<file path="src/rtl/axi_lite_mem_slave.sv">
// AXI4-Lite responder backed by a word-addressed register file with byte-strobe writes,
// programmable response wait states and SLVERR for accesses outside the address window.
module axi_lite_mem_slave #(
  parameter int unsigned           ADDR_WIDTH  = 32,
  parameter int unsigned           DATA_WIDTH  = 32,
  parameter int unsigned           MEM_DEPTH   = 16,
  parameter logic [ADDR_WIDTH-1:0] BASE_ADDR   = '0,
  parameter int unsigned           WAIT_CYCLES = 0
) (
  input  logic                    aclk,
  input  logic                    areset_n,
  // write address / data / response
  input  logic [ADDR_WIDTH-1:0]   awaddr,
  input  logic                    awvalid,
  output logic                    awready,
  input  logic [DATA_WIDTH-1:0]   wdata,
  input  logic [DATA_WIDTH/8-1:0] wstrb,
  input  logic                    wvalid,
  output logic                    wready,
  output logic [1:0]              bresp,
  output logic                    bvalid,
  input  logic                    bready,
  // read address / data
  input  logic [ADDR_WIDTH-1:0]   araddr,
  input  logic                    arvalid,
  output logic                    arready,
  output logic [DATA_WIDTH-1:0]   rdata,
  output logic [1:0]              rresp,
  output logic                    rvalid,
  input  logic                    rready
);

  localparam int unsigned STRB_W = DATA_WIDTH / 8;
  localparam int unsigned IDX_W  = (MEM_DEPTH > 1) ? $clog2(MEM_DEPTH) : 1;
  localparam int unsigned CNT_W  = 4;
  localparam logic [CNT_W-1:0] WAIT_INIT =
    (WAIT_CYCLES > 0) ? CNT_W'(WAIT_CYCLES - 1) : '0;
  localparam logic [1:0] RESP_OKAY   = 2'b00;
  localparam logic [1:0] RESP_SLVERR = 2'b10;

  typedef enum logic [1:0] {W_IDLE, W_WAIT, W_RESP} wstate_e;
  typedef enum logic [1:0] {R_IDLE, R_WAIT, R_DATA} rstate_e;

  // Address window decode; the two low address bits never affect the word index.
  function automatic logic addr_in_range(input logic [ADDR_WIDTH-1:0] addr);
    logic [ADDR_WIDTH-1:0] offs;
    offs = addr - BASE_ADDR;
    return (addr >= BASE_ADDR) && ((offs >> 2) < ADDR_WIDTH'(MEM_DEPTH));
  endfunction

  function automatic logic [IDX_W-1:0] addr_idx(input logic [ADDR_WIDTH-1:0] addr);
    return IDX_W'((addr - BASE_ADDR) >> 2);
  endfunction

  logic [DATA_WIDTH-1:0] mem_q [MEM_DEPTH];

  // ---------------------------------------------------------------- write path
  wstate_e               wstate_q, wstate_d;
  logic                  awready_q, awready_d;
  logic                  wready_q, wready_d;
  logic                  aw_done_q, aw_done_d;
  logic                  w_done_q, w_done_d;
  logic [ADDR_WIDTH-1:0] awaddr_q, awaddr_d;
  logic [DATA_WIDTH-1:0] wdata_q, wdata_d;
  logic [STRB_W-1:0]     wstrb_q, wstrb_d;
  logic [CNT_W-1:0]      wcnt_q, wcnt_d;
  logic                  bvalid_q, bvalid_d;
  logic [1:0]            bresp_q, bresp_d;

  logic                  aw_hs_c, w_hs_c, commit_c, mem_we_c;
  logic [ADDR_WIDTH-1:0] waddr_c;
  logic [DATA_WIDTH-1:0] wdata_c;
  logic [STRB_W-1:0]     wstrb_c;
  logic [IDX_W-1:0]      widx_c;

  always_ff @(posedge aclk or negedge areset_n) begin
    if (!areset_n) begin
      wstate_q  <= W_IDLE;
      awready_q <= 1'b0;
      wready_q  <= 1'b0;
      aw_done_q <= 1'b0;
      w_done_q  <= 1'b0;
      awaddr_q  <= '0;
      wdata_q   <= '0;
      wstrb_q   <= '0;
      wcnt_q    <= '0;
      bvalid_q  <= 1'b0;
      bresp_q   <= RESP_OKAY;
    end else begin
      wstate_q  <= wstate_d;
      awready_q <= awready_d;
      wready_q  <= wready_d;
      aw_done_q <= aw_done_d;
      w_done_q  <= w_done_d;
      awaddr_q  <= awaddr_d;
      wdata_q   <= wdata_d;
      wstrb_q   <= wstrb_d;
      wcnt_q    <= wcnt_d;
      bvalid_q  <= bvalid_d;
      bresp_q   <= bresp_d;
    end
  end

  // Write FSM: AW and W are captured independently; the commit happens on the edge
  // where the second of the two arrives, using live bus values for that channel.
  always_comb begin
    wstate_d  = wstate_q;
    awready_d = awready_q;
    wready_d  = wready_q;
    aw_done_d = aw_done_q;
    w_done_d  = w_done_q;
    awaddr_d  = awaddr_q;
    wdata_d   = wdata_q;
    wstrb_d   = wstrb_q;
    wcnt_d    = wcnt_q;
    bvalid_d  = bvalid_q;
    bresp_d   = bresp_q;
    commit_c  = 1'b0;
    aw_hs_c   = awvalid & awready_q;
    w_hs_c    = wvalid & wready_q;
    waddr_c   = aw_hs_c ? awaddr : awaddr_q;
    wdata_c   = w_hs_c ? wdata : wdata_q;
    wstrb_c   = w_hs_c ? wstrb : wstrb_q;

    unique case (wstate_q)
      W_IDLE: begin
        if (aw_hs_c) begin
          awaddr_d  = awaddr;
          aw_done_d = 1'b1;
        end
        if (w_hs_c) begin
          wdata_d  = wdata;
          wstrb_d  = wstrb;
          w_done_d = 1'b1;
        end
        if ((aw_done_q | aw_hs_c) & (w_done_q | w_hs_c)) begin
          commit_c  = 1'b1;
          awready_d = 1'b0;
          wready_d  = 1'b0;
          bresp_d   = addr_in_range(waddr_c) ? RESP_OKAY : RESP_SLVERR;
          if (WAIT_CYCLES == 0) begin
            wstate_d = W_RESP;
            bvalid_d = 1'b1;
          end else begin
            wstate_d = W_WAIT;
            wcnt_d   = WAIT_INIT;
          end
        end else begin
          awready_d = ~(aw_done_q | aw_hs_c);
          wready_d  = ~(w_done_q | w_hs_c);
        end
      end
      W_WAIT: begin
        if (wcnt_q == '0) begin
          wstate_d = W_RESP;
          bvalid_d = 1'b1;
        end else begin
          wcnt_d = wcnt_q - CNT_W'(1);
        end
      end
      W_RESP: begin
        if (bready) begin
          wstate_d  = W_IDLE;
          bvalid_d  = 1'b0;
          awready_d = 1'b1;
          wready_d  = 1'b1;
          aw_done_d = 1'b0;
          w_done_d  = 1'b0;
        end
      end
      default: wstate_d = W_IDLE;
    endcase
  end

  assign mem_we_c = commit_c & addr_in_range(waddr_c);
  assign widx_c   = addr_idx(waddr_c);

  // Register file; unstrobed bytes keep their previous contents.
  always_ff @(posedge aclk or negedge areset_n) begin
    if (!areset_n) begin
      for (int unsigned i = 0; i < MEM_DEPTH; i++) begin
        mem_q[i] <= '0;
      end
    end else if (mem_we_c) begin
      for (int unsigned b = 0; b < STRB_W; b++) begin
        if (wstrb_c[b]) begin
          mem_q[widx_c][b*8 +: 8] <= wdata_c[b*8 +: 8];
        end
      end
    end
  end

  // ----------------------------------------------------------------- read path
  rstate_e               rstate_q, rstate_d;
  logic                  arready_q, arready_d;
  logic [ADDR_WIDTH-1:0] araddr_q, araddr_d;
  logic [CNT_W-1:0]      rcnt_q, rcnt_d;
  logic                  rvalid_q, rvalid_d;
  logic [DATA_WIDTH-1:0] rdata_q, rdata_d;
  logic [1:0]            rresp_q, rresp_d;

  logic                  ar_hs_c, rd_in_range_c;
  logic [ADDR_WIDTH-1:0] rsel_addr_c;
  logic [DATA_WIDTH-1:0] rd_word_c;

  always_ff @(posedge aclk or negedge areset_n) begin
    if (!areset_n) begin
      rstate_q  <= R_IDLE;
      arready_q <= 1'b0;
      araddr_q  <= '0;
      rcnt_q    <= '0;
      rvalid_q  <= 1'b0;
      rdata_q   <= '0;
      rresp_q   <= RESP_OKAY;
    end else begin
      rstate_q  <= rstate_d;
      arready_q <= arready_d;
      araddr_q  <= araddr_d;
      rcnt_q    <= rcnt_d;
      rvalid_q  <= rvalid_d;
      rdata_q   <= rdata_d;
      rresp_q   <= rresp_d;
    end
  end

  // Memory is sampled with the pre-commit contents, so a same-edge write is not visible.
  always_comb begin
    rstate_d      = rstate_q;
    arready_d     = arready_q;
    araddr_d      = araddr_q;
    rcnt_d        = rcnt_q;
    rvalid_d      = rvalid_q;
    rdata_d       = rdata_q;
    rresp_d       = rresp_q;
    ar_hs_c       = arvalid & arready_q;
    rsel_addr_c   = (rstate_q == R_IDLE) ? araddr : araddr_q;
    rd_in_range_c = addr_in_range(rsel_addr_c);
    rd_word_c     = rd_in_range_c ? mem_q[addr_idx(rsel_addr_c)] : '0;

    unique case (rstate_q)
      R_IDLE: begin
        arready_d = 1'b1;
        if (ar_hs_c) begin
          arready_d = 1'b0;
          araddr_d  = araddr;
          if (WAIT_CYCLES == 0) begin
            rstate_d = R_DATA;
            rvalid_d = 1'b1;
            rdata_d  = rd_word_c;
            rresp_d  = rd_in_range_c ? RESP_OKAY : RESP_SLVERR;
          end else begin
            rstate_d = R_WAIT;
            rcnt_d   = WAIT_INIT;
          end
        end
      end
      R_WAIT: begin
        if (rcnt_q == '0) begin
          rstate_d = R_DATA;
          rvalid_d = 1'b1;
          rdata_d  = rd_word_c;
          rresp_d  = rd_in_range_c ? RESP_OKAY : RESP_SLVERR;
        end else begin
          rcnt_d = rcnt_q - CNT_W'(1);
        end
      end
      R_DATA: begin
        if (rready) begin
          rstate_d  = R_IDLE;
          rvalid_d  = 1'b0;
          arready_d = 1'b1;
        end
      end
      default: rstate_d = R_IDLE;
    endcase
  end

  assign awready = awready_q;
  assign wready  = wready_q;
  assign bvalid  = bvalid_q;
  assign bresp   = bresp_q;
  assign arready = arready_q;
  assign rvalid  = rvalid_q;
  assign rdata   = rdata_q;
  assign rresp   = rresp_q;

endmodule

</file>
<file path="config.mk">
export PLATFORM = asap7
export DESIGN_NAME = axi_lite_mem_slave
export DESIGN_NICKNAME = d
export VERILOG_FILES = /design/src/rtl/axi_lite_mem_slave.sv
export SDC_FILE = /design/constraint.sdc
export NUM_CORES = 1
export LEC_CHECK = 0
export BUFFER_PORTS_ARGS = -buffer_cell BUFx2_ASAP7_75t_R
export CAP_MARGIN = 20
export CELL_PAD_IN_SITES_DETAIL_PLACEMENT = 0
export CELL_PAD_IN_SITES_GLOBAL_PLACEMENT = 1
export CORE_MARGIN = 2.5
export CORE_UTILIZATION = 54
export CORNER = WC
export DETAILED_ROUTE_END_ITERATION = 10
export PLACE_DENSITY_LB_ADDON = 0.08
export SYNTH_ARGS = -nofsm -noshare
export SYNTH_HDL_FRONTEND = slang
export SYNTH_SLANG_ARGS = --single-unit
</file>
<file path="constraint.sdc">
# times in ps, capacitances in fF
create_clock -name aclk -period 1520 [get_ports aclk]
set_input_delay 152 -clock aclk [delete_from_list [all_inputs] [get_ports aclk]]
set_output_delay 152 -clock aclk [all_outputs]
set_load 5 [all_outputs]
</file>
==> impl_summary.txt, run 1 <==
----------------------------------------------------
[Timing]
  Setup Skew ... 16.1 ps
  Final Cycle Share ... 0.564
  Fmax ... 1.17 GHz
  Setup tns final ... 0 ps
  Crit path time final ... 858 ps
  RSZ-0062 raised after global routing ... false
  Worst Slack Setup Final ... 662 ps
  Final setup vio count ... 0
  Fin. Hold Viols ... 0
  Final number of max-transition violations ... 0
  Pin slew with the least headroom to its limit ... 275 ps
  Worst hold margin ... 26.8 ps
  Worst slew margin relative to its limit ... 0.142

[Synth]
  Top flip-flop cell by instance count after synthesis ... DFFASRHQNx1_ASAP7_75t_R
  Avg Synthesized Cell Area ... 0.134 um2
  Post-Syn Area ... 502 um2
  Post-synthesis cell type count ... 35
  Number of storage elements in the synthesis netlist ... 633
  Cell count after synthesis ... 3,738
  Share of flip-flops with an asynchronous set or reset after synthesis ... 1.00
  Share of synthesized area occupied by flip-flops and latches ... 0.478
  Warnings from Yosys ... 1

[Routing]
  Total wire length ... 13,100 um
  Detailed Routing Iterations Pass 1 ... 4
  Violation count after the first detailed-routing iteration ... 1,173
  Routed wire per std cell ... 2.83 um
  Via-to-Cell Ratio ... 8.08
  Drc violations ... 0
  Remaining number of nets flagged by the antenna check after routing ... 0
  Total via count in the routed design ... 37,400
  Total length of routed M3 wires ... 6290 um
  WL M2 ... 4710 um
  M4 layer wire length in the routed design ... 1780 um

[Clock network]
  Clock edge transition at the registers on the reported setup and hold paths ... 22 ps
  Number of CTS-inserted buffers ... 38
  Post-CTS sizing ... 0
  TritonCTS clock tree ... built
  Clock tree sinks ... 633
  Buffer cell driving the clock tree root ... BUFx8_ASAP7_75t_R
  Number of post-CTS setup repair buffers ... 0
  Clock Tree Buf Depth ... 3
  Clock latency on the worst-skew pair ... 140 ps
  CTS H-tree lvls ... 2
  Hold-fix buffers, CTS ... 0

[Cells and area]
  Leading cell type in the layout, fill and taps excluded ... AO21x1_ASAP7_75t_R
  Area delta synth->final ... 9.00%
  Antenna cells ... 0
  Share of final-layout standard cells stronger than drive strength 1 ... 0.249
  Net count of the finished layout ... 4,425
  Fill cell instance count of the final layout ... 5,213
  Most used cells in the layout excluding fill and tap cells ... 850 x AO21x1_ASAP7_75t_R, 633 x DFFASRHQNx1_ASAP7_75t_R, 633 x TIEHIx1_ASAP7_75t_R
  Fin util ... 0.595

[GRT]
  Via count of the first global-routing pass ... 32,100
  M4 layer usage reported by global route ... 0.0302
  Global-route wire length before repair ... 19,200 um
  All-layer global routing usage ... 0.119
  Total overflow reported by the global router ... 0
  M2 Usage GRT ... 0.295
  Largest net degree at the start of global routing ... 97
  GRT Max-Usage Layer ... M2
  M3 Resource Use GR ... 0.239

[Floorplan]
  Height of the die ... 35.5 um
  Full die area ... 0.00126 mm2
  Starting density of the core ... 0.546
  Row count ... 112
  Total I/O pin count ... 148
  Core ar. ... 919 um2
  Horiz. Die Dim ... 35.5 um

[Pwr]
  Power, Total ... 0.00115 W
  Power density normalized to cell area ... 2090 mW/mm2
  Worst VDD drop ... 1120 uV
  Standby leakage power ... 5770 nW

[Critical path]
  Worst endpoint data arrival time ... 952 ps
  CP startpoint ... rvalid
  Worst reg2reg path depth ... 8
  Maximum cell stage delay along the critical path ... 118 ps
  Kind of cell adding the most delay to the critical path ... simple AND/OR/NAND/NOR gates
  Critical Path, Cell by Cell ... NAND2x1 -> NAND2x1 -> BUFx5 -> BUFx3 -> OA211x2 -> OR3x1 -> OA211x2 -> AOI211x1
  Master of the slowest instance on the critical path ... BUFx5_ASAP7_75t_R
  Worst setup path category ... register to register
  CP Launch Type ... register
  Worst reg2reg startpoint ... rvalid
  Flop2flop setup slack ... 662 ps
  Required time of the critical path ... 1615 ps
  Worst R2R End ... rdata[19]
  Buffer and inverter count on the worst path ... 2
  Peak fanout along the critical path ... 60
  Kind of end point of the critical path ... register

[Hold path]
  Worst hold path stage count ... 2
  Endpoint with the worst hold slack ... rvalid
  Worst min-delay path class ... input port to register
  Startpoint of the tightest hold check path ... rready

[Job]
  Max-Cap Viols ... 0

[Status]
  Run status ... completed

[Place]
  Worst slack, placed ... 624 ps
  Half-perimeter wire length after detailed placement ... 8020 um
  Final estimated routing congestion in global placement ... 0.568
  Buffers on Ports ... 141

----------------------------------------------------
==> kinds of logic (layout without fill, tap and decap cells) <==
kind of cell,after synthesis,in the layout,synth area share
AND/OR/NAND/NOR,574,574,0.103
AO/OA/AOI/OAI,1661,1661,0.324
buffers and inverters,868,841,0.0944
flip-flops,633,633,0.478
other,2,635,0.000174
==> where the power goes <==
| group | total (W) | internal, W | switching [W] |
|---|---|---|---|
| Combinational | 0.000547 | 0.000222 | 0.000321 |
| Clock | 0.000300 | 0.000162 | 0.000137 |
| Sequential | 0.000298 | 0.000274 | 0.0000231 |
| Total | 0.00115 | 0.000658 | 0.000482 |
==> registers in the layout (all words and copies together) (netlist names) <==
register / cells
araddr_q: 14
arready: 1
aw_done_q: 1
awaddr_q: 30
awready: 1
bresp: 1
mem_q: 512
rdata: 32
rresp: 1
rvalid: 1
w_done_q: 1
wdata_q: 32
wready: 1
wstate_q: 1
wstrb_q: 4
==> metrics by stage <==
stage	cells	cell area, um2
after floorplan	4371	530
after global placement	4559	532
after detailed placement	4559	532
after CTS	4625	547
after global routing	4625	547
final	4625	547
==> final cells by class <==
class | count | area (um2) | share of cell area
multi-input cells | 2235 | 215 | 0.392
clock inverters | 6 | 0.467 | 0.000853
tie cells | 635 | 27.8 | 0.0508
repair buffers | 207 | 16.1 | 0.0295
clock buffers | 60 | 15.1 | 0.0276
inverters | 568 | 25.0 | 0.0456
well taps | 281 | 8.19 | 0.0150
flip-flops and latches | 633 | 240 | 0.439
==> worst max-delay path by stage <==
stage	to	slack, ps	depth (start not counted)
after detailed placement	rdata[18]	624	9
after floorplan	mem_q[416]	926	10
final	rdata[19]	662	8
after global routing	mem_q[494]	645	7
after CTS	rdata[18]	679	8
after global placement	rdata[18]	630	9
==> synth_stat cells, types with 19 or more instances <==
master | n | area share
OR3x1_ASAP7_75t_R | 30 | 0.0052
BUFx3_ASAP7_75t_R | 38 | 0.0066
AND3x1_ASAP7_75t_R | 231 | 0.040
NAND2x1_ASAP7_75t_R | 133 | 0.023
BUFx2_ASAP7_75t_R | 261 | 0.038
AO21x1_ASAP7_75t_R | 851 | 0.15
INVx1_ASAP7_75t_R | 564 | 0.049
OA211x2_ASAP7_75t_R | 117 | 0.027
AO22x1_ASAP7_75t_R | 19 | 0.0050
NOR2x1_ASAP7_75t_R | 105 | 0.018
DFFASRHQNx1_ASAP7_75t_R | 633 | 0.48
OA222x2_ASAP7_75t_R | 30 | 0.010
OA21x2_ASAP7_75t_R | 605 | 0.12
AND2x2_ASAP7_75t_R | 27 | 0.0047
==> routing by layer <==
metal	share of wire	up-vias
M4	0.14	224
M1	-	13200
M5	0.023	3
M3	0.48	2762
M2	0.36	21200
M6	0.00031	0
M7	0	-
Note: power is estimated with default switching activity, not from simulation.
==> inputs of run 2 (changes only) <==
--- a/config.mk
+++ b/config.mk
@@ -5,12 +5,13 @@
 export SDC_FILE = /design/constraint.sdc
 export NUM_CORES = 1
 export LEC_CHECK = 0
+export ABC_AREA = 1
 export BUFFER_PORTS_ARGS = -buffer_cell BUFx2_ASAP7_75t_R
 export CAP_MARGIN = 20
 export CELL_PAD_IN_SITES_DETAIL_PLACEMENT = 0
 export CELL_PAD_IN_SITES_GLOBAL_PLACEMENT = 1
 export CORE_MARGIN = 2.5
-export CORE_UTILIZATION = 54
+export CORE_UTILIZATION = 51
 export CORNER = WC
 export DETAILED_ROUTE_END_ITERATION = 10
 export PLACE_DENSITY_LB_ADDON = 0.08
==> constraint.sdc (replaced) <==
# times in ps, capacitances in fF
create_clock -name aclk -period 810 [get_ports aclk]
set_input_delay 81 -clock aclk [delete_from_list [all_inputs] [get_ports aclk]]
set_output_delay 81 -clock aclk [all_outputs]
set_load 5 [all_outputs]
==> impl_summary.txt, run 2 <==
----------------------------------------------------
[Pwr]
  Power, Total ... 0.00262 W (+130%)
  Worst VDD drop ... 2490 uV (+120%)
  Net switching power of the design ... 0.00132 W (+180%)
  Combinational share of power ... 0.557 (+0.079)
  Power density normalized to cell area ... 3900 mW/mm2 (+86%)
  Internal portion of total power ... 0.00129 W (+97%)
  Clk pwr share ... 0.236 (-0.026)
  Standby leakage power ... 5970 nW (+3.4%)
  Switching part of the total ... 0.505 (+0.0842)
  Sequential Power Share ... 0.207 (-0.053)

[Job]
  Max-Cap Viols ... 0 (unchanged)

[Cells and area]
  Number of standard cells in the final layout excluding fillers ... 5,543 (+20%)
  Largest register by flop count ... mem_q
  Antenna cells ... 0 (unchanged)
  Leading cell type in the layout, fill and taps excluded ... NAND2x1_ASAP7_75t_R
  Share of final-layout standard cells stronger than drive strength 1 ... 0.138 (-0.111)
  Number of flip-flops under the largest register name ... 512 (unchanged)
  Area delta synth->final ... 8.11%
  Net count of the finished layout ... 5,298 (+20%)
  Fin util ... 0.559 (-0.0366)
  Most used cells in the layout excluding fill and tap cells ... 743 x NAND2x1_ASAP7_75t_R, 715 x OAI21x1_ASAP7_75t_R, 637 x DFFASRHQNx1_ASAP7_75t_R, 637 x TIEHIx1_ASAP7_75t_R, 613 x INVx1_ASAP7_75t_R

[Critical path]
  Kind of cell adding the most delay to the critical path ... simple AND/OR/NAND/NOR gates
  Critical Path, Cell by Cell ... INVx4 -> NAND2x2 -> BUFx2 -> AND2x4 -> NOR2x1 -> INVx2 -> NOR2x1 -> NAND2x1 -> NOR2x2 -> NAND3x1 -> BUFx2 -> OAI21x1 -> NAND2x1
  Buffer and inverter count on the worst path ... 4 (+2)
  Kind of end point of the critical path ... register
  Worst endpoint data arrival time ... 867 ps (-85 ps)
  Worst setup path category ... register to register
  Peak fanout along the critical path ... 18 (-70%)
  Maximum cell stage delay along the critical path ... 106 ps (-12 ps)
  Required time of the critical path ... 914 ps (-701 ps)
  Master of the slowest instance on the critical path ... BUFx2_ASAP7_75t_R
  CP Launch Type ... register

[Routing]
  Drc violations ... 0 (unchanged)
  Total via count in the routed design ... 43,400 (+16%)
  Violation count after the first detailed-routing iteration ... 732 (-38%)
  Total wire length ... 16,100 um (+23%)
  Routed wire per std cell ... 2.90 um (+2.4%)
  Detailed Routing Iterations Pass 1 ... 4 (unchanged)
  Via-to-Cell Ratio ... 7.83 (-3.2%)
  Remaining number of nets flagged by the antenna check after routing ... 0 (unchanged)

[Synth]
  Avg Synthesized Cell Area ... 0.138 um2 (+2.6%)
  Ranking of synthesized cells by instance count ... 743 x NAND2x1_ASAP7_75t_R, 715 x OAI21x1_ASAP7_75t_R, 637 x DFFASRHQNx1_ASAP7_75t_R, 618 x INVx1_ASAP7_75t_R, 525 x NAND3x1_ASAP7_75t_R
  Compound-Gate Fraction of Synth Area ... 0.235 (-0.0899)
  Top flip-flop cell by instance count after synthesis ... DFFASRHQNx1_ASAP7_75t_R
  Area fraction of the dominant cell type after synthesis ... 0.388 (-0.0904)
  Post-Syn Area ... 623 um2 (+24%)
  Share of flip-flops with an asynchronous set or reset after synthesis ... 1.00 (unchanged)
  Leading post-synthesis cells by cell area ... DFFASRHQNx1_ASAP7_75t_R 39%, NAND3x1_ASAP7_75t_R 14%, OAI21x1_ASAP7_75t_R 13%
  Post-synthesis cell type count ... 35 (unchanged)
  Xor/xnor cell area share of the yosys netlist ... 0 (unchanged)
  Cell count after synthesis ... 4,523 (+21%)
  Main combinational cell family by area after synthesis ... simple AND/OR/NAND/NOR gates
  Fraction of the mapped netlist area in adder cells ... 0 (unchanged)
  Share of synthesized area occupied by flip-flops and latches ... 0.388 (-0.0904)
  Cell taking the most area after synthesis ... DFFASRHQNx1_ASAP7_75t_R
  Warnings from Yosys ... 1 (unchanged)
  Basic-gate share of the synthesized area counting and, or, nand and nor cells ... 0.268 (+0.165)
  Leading cell type by number of instances after synthesis ... NAND2x1_ASAP7_75t_R
  Number of storage elements in the synthesis netlist ... 637 (+0.63%)

[Floorplan]
  Total I/O pin count ... 148 (unchanged)
  Height of the die ... 39.9 um (+13%)
  Starting density of the core ... 0.517 (-0.0293)
  Full die area ... 0.00160 mm2 (+27%)
  Horiz. Die Dim ... 39.9 um (+13%)
  Row count ... 128 (+14%)
  Core ar. ... 0.00121 mm2 (+31%)

[Hold path]
  Worst min-delay path class ... input port to asynchronous set/reset pin

[Timing]
  Fmax ... 1.31 GHz (+12%)
  Final Cycle Share ... 0.942 (+0.378)
  Setup tns final ... 0 ps (unchanged)
  Worst slew margin relative to its limit ... 0.156 (+0.0142)
  Crit path time final ... 763 ps (-94.4 ps)
  Pin slew with the least headroom to its limit ... 270 ps (-4.54 ps)
  Final number of max-transition violations ... 0 (unchanged)
  Final setup vio count ... 0 (unchanged)
  Setup Skew ... 16.2 ps (+0.168 ps)
  Fin. Hold Viols ... 0 (unchanged)
  RSZ-0062 raised after global routing ... false
  Worst hold margin ... 10.9 ps (-15.9 ps)

[Place]
  Inst Count DP ... 5,395 (+18%)
  Buffers on Ports ... 141 (unchanged)
  Final estimated routing congestion in global placement ... 0.561 (-1.2%)
  Half-perimeter wire length after detailed placement ... 9450 um (+18%)

[Clock network]
  Buffer cell driving the clock tree root ... BUFx8_ASAP7_75t_R
  Number of CTS-inserted buffers ... 41 (+7.9%)
  Clock tree sinks ... 637 (+0.63%)
  Clock Tree Buf Depth ... 3 (unchanged)
  Clock latency on the worst-skew pair ... 147 ps (+7 ps)
  TritonCTS clock tree ... built
  Clock edge transition at the registers on the reported setup and hold paths ... 22 ps (about the same)
  CTS H-tree lvls ... 2 (unchanged)

[GRT]
  Largest net degree at the start of global routing ... 79 (-19%)
  All-layer global routing usage ... 0.118 (-0.00123)
  Global-route wire length before repair ... 23,400 um (+22%)
  Total overflow reported by the global router ... 0 (unchanged)
  Via count of the first global-routing pass ... 37,600 (+17%)

[Status]
  Run status ... completed

----------------------------------------------------
==> run 2: path summary, 6_finish.rpt <==
| kind | start | to | slack, ps | cells past startpoint |
|---|---|---|---|---|
| worst max register to register | awready | mem_q[191] | 47 | 13 |
| min in group aclk | awaddr[27] | awaddr_q[27] | 14 | 4 |
| worst min-delay path | areset_n | araddr_q[22] | 11 | 3 |
| worst min register to register | bresp[1] | bresp[1] | 84 | 1 |
| worst max-delay path | awready | mem_q[191] | 47 | 13 |
| max in group asynchronous | areset_n | mem_q[393] | 675 | 3 |
==> run 2: layer usage <==
metal | wire length (um) | part of all wire | global-route usage
M6 | 0 | 0 | 0
M7 | 0 | 0 | 0
M2 | 5950 | 0.37 | 0.281
M5 | 277 | 0.017 | 0.0141
M3 | 8250 | 0.51 | 0.255
M4 | 1590 | 0.099 | 0.0195
==> run 2: repair_timing <==
action                                 4_1_cts  5_1_grt
endpoints found under the hold margin       86        1
setup buffers                                0        0
hold buffers                                73        1
==> run 2: power by group through the flow <==
stage | Clock, W | Sequential [W] | Combinational [W]
6_report | 0.000620 | 0.000543 | 0.00146
5_1_grt | 0.000648 | 0.000546 | 0.00152
4_1_cts | 0.000625 | 0.000544 | 0.00146
3_5_place_dp | 0 | 0.000553 | 0.00145
3_3_place_gp | 0 | 0.000553 | 0.00145
2_1_floorplan | 0 | 0.000547 | 0.00120
==> run 2: tightest hold or removal path, stage by stage <==
cell and delay (ps):
BUFx2_ASAP7_75t_R 20, BUFx8_ASAP7_75t_R 40, BUFx8_ASAP7_75t_R 58
==> run 2: kinds of logic (layout without fill, tap and decap cells) <==
family	Yosys count	after routing
AND/OR/NAND/NOR	1458	1458
flip-flops	637	637
other	2	639
AO/OA/AOI/OAI	1365	1365
buffers and inverters	1061	1123
==> run 2: cell type report <==
type | count | area (um2)
fillers | 6804 | 532
multi-input cells | 2823 | 313
flip-flops and latches | 637 | 241
repair buffers | 402 | 35.0
inverters | 647 | 29.2
tie cells | 639 | 27.9
clock buffers | 66 | 16.8
well taps | 321 | 9.36
clock inverters | 8 | 0.860
==> run 2: stage by stage <==
step | cell area (um2) | setup slack [ps]
2_1_floorplan | 651 | 265
3_3_place_gp | 650 | 68.3
3_5_place_dp | 650 | 60.6
4_1_cts | 673 | 47.5
5_1_grt | 673 | 18.7
6_report | 673 | 46.7
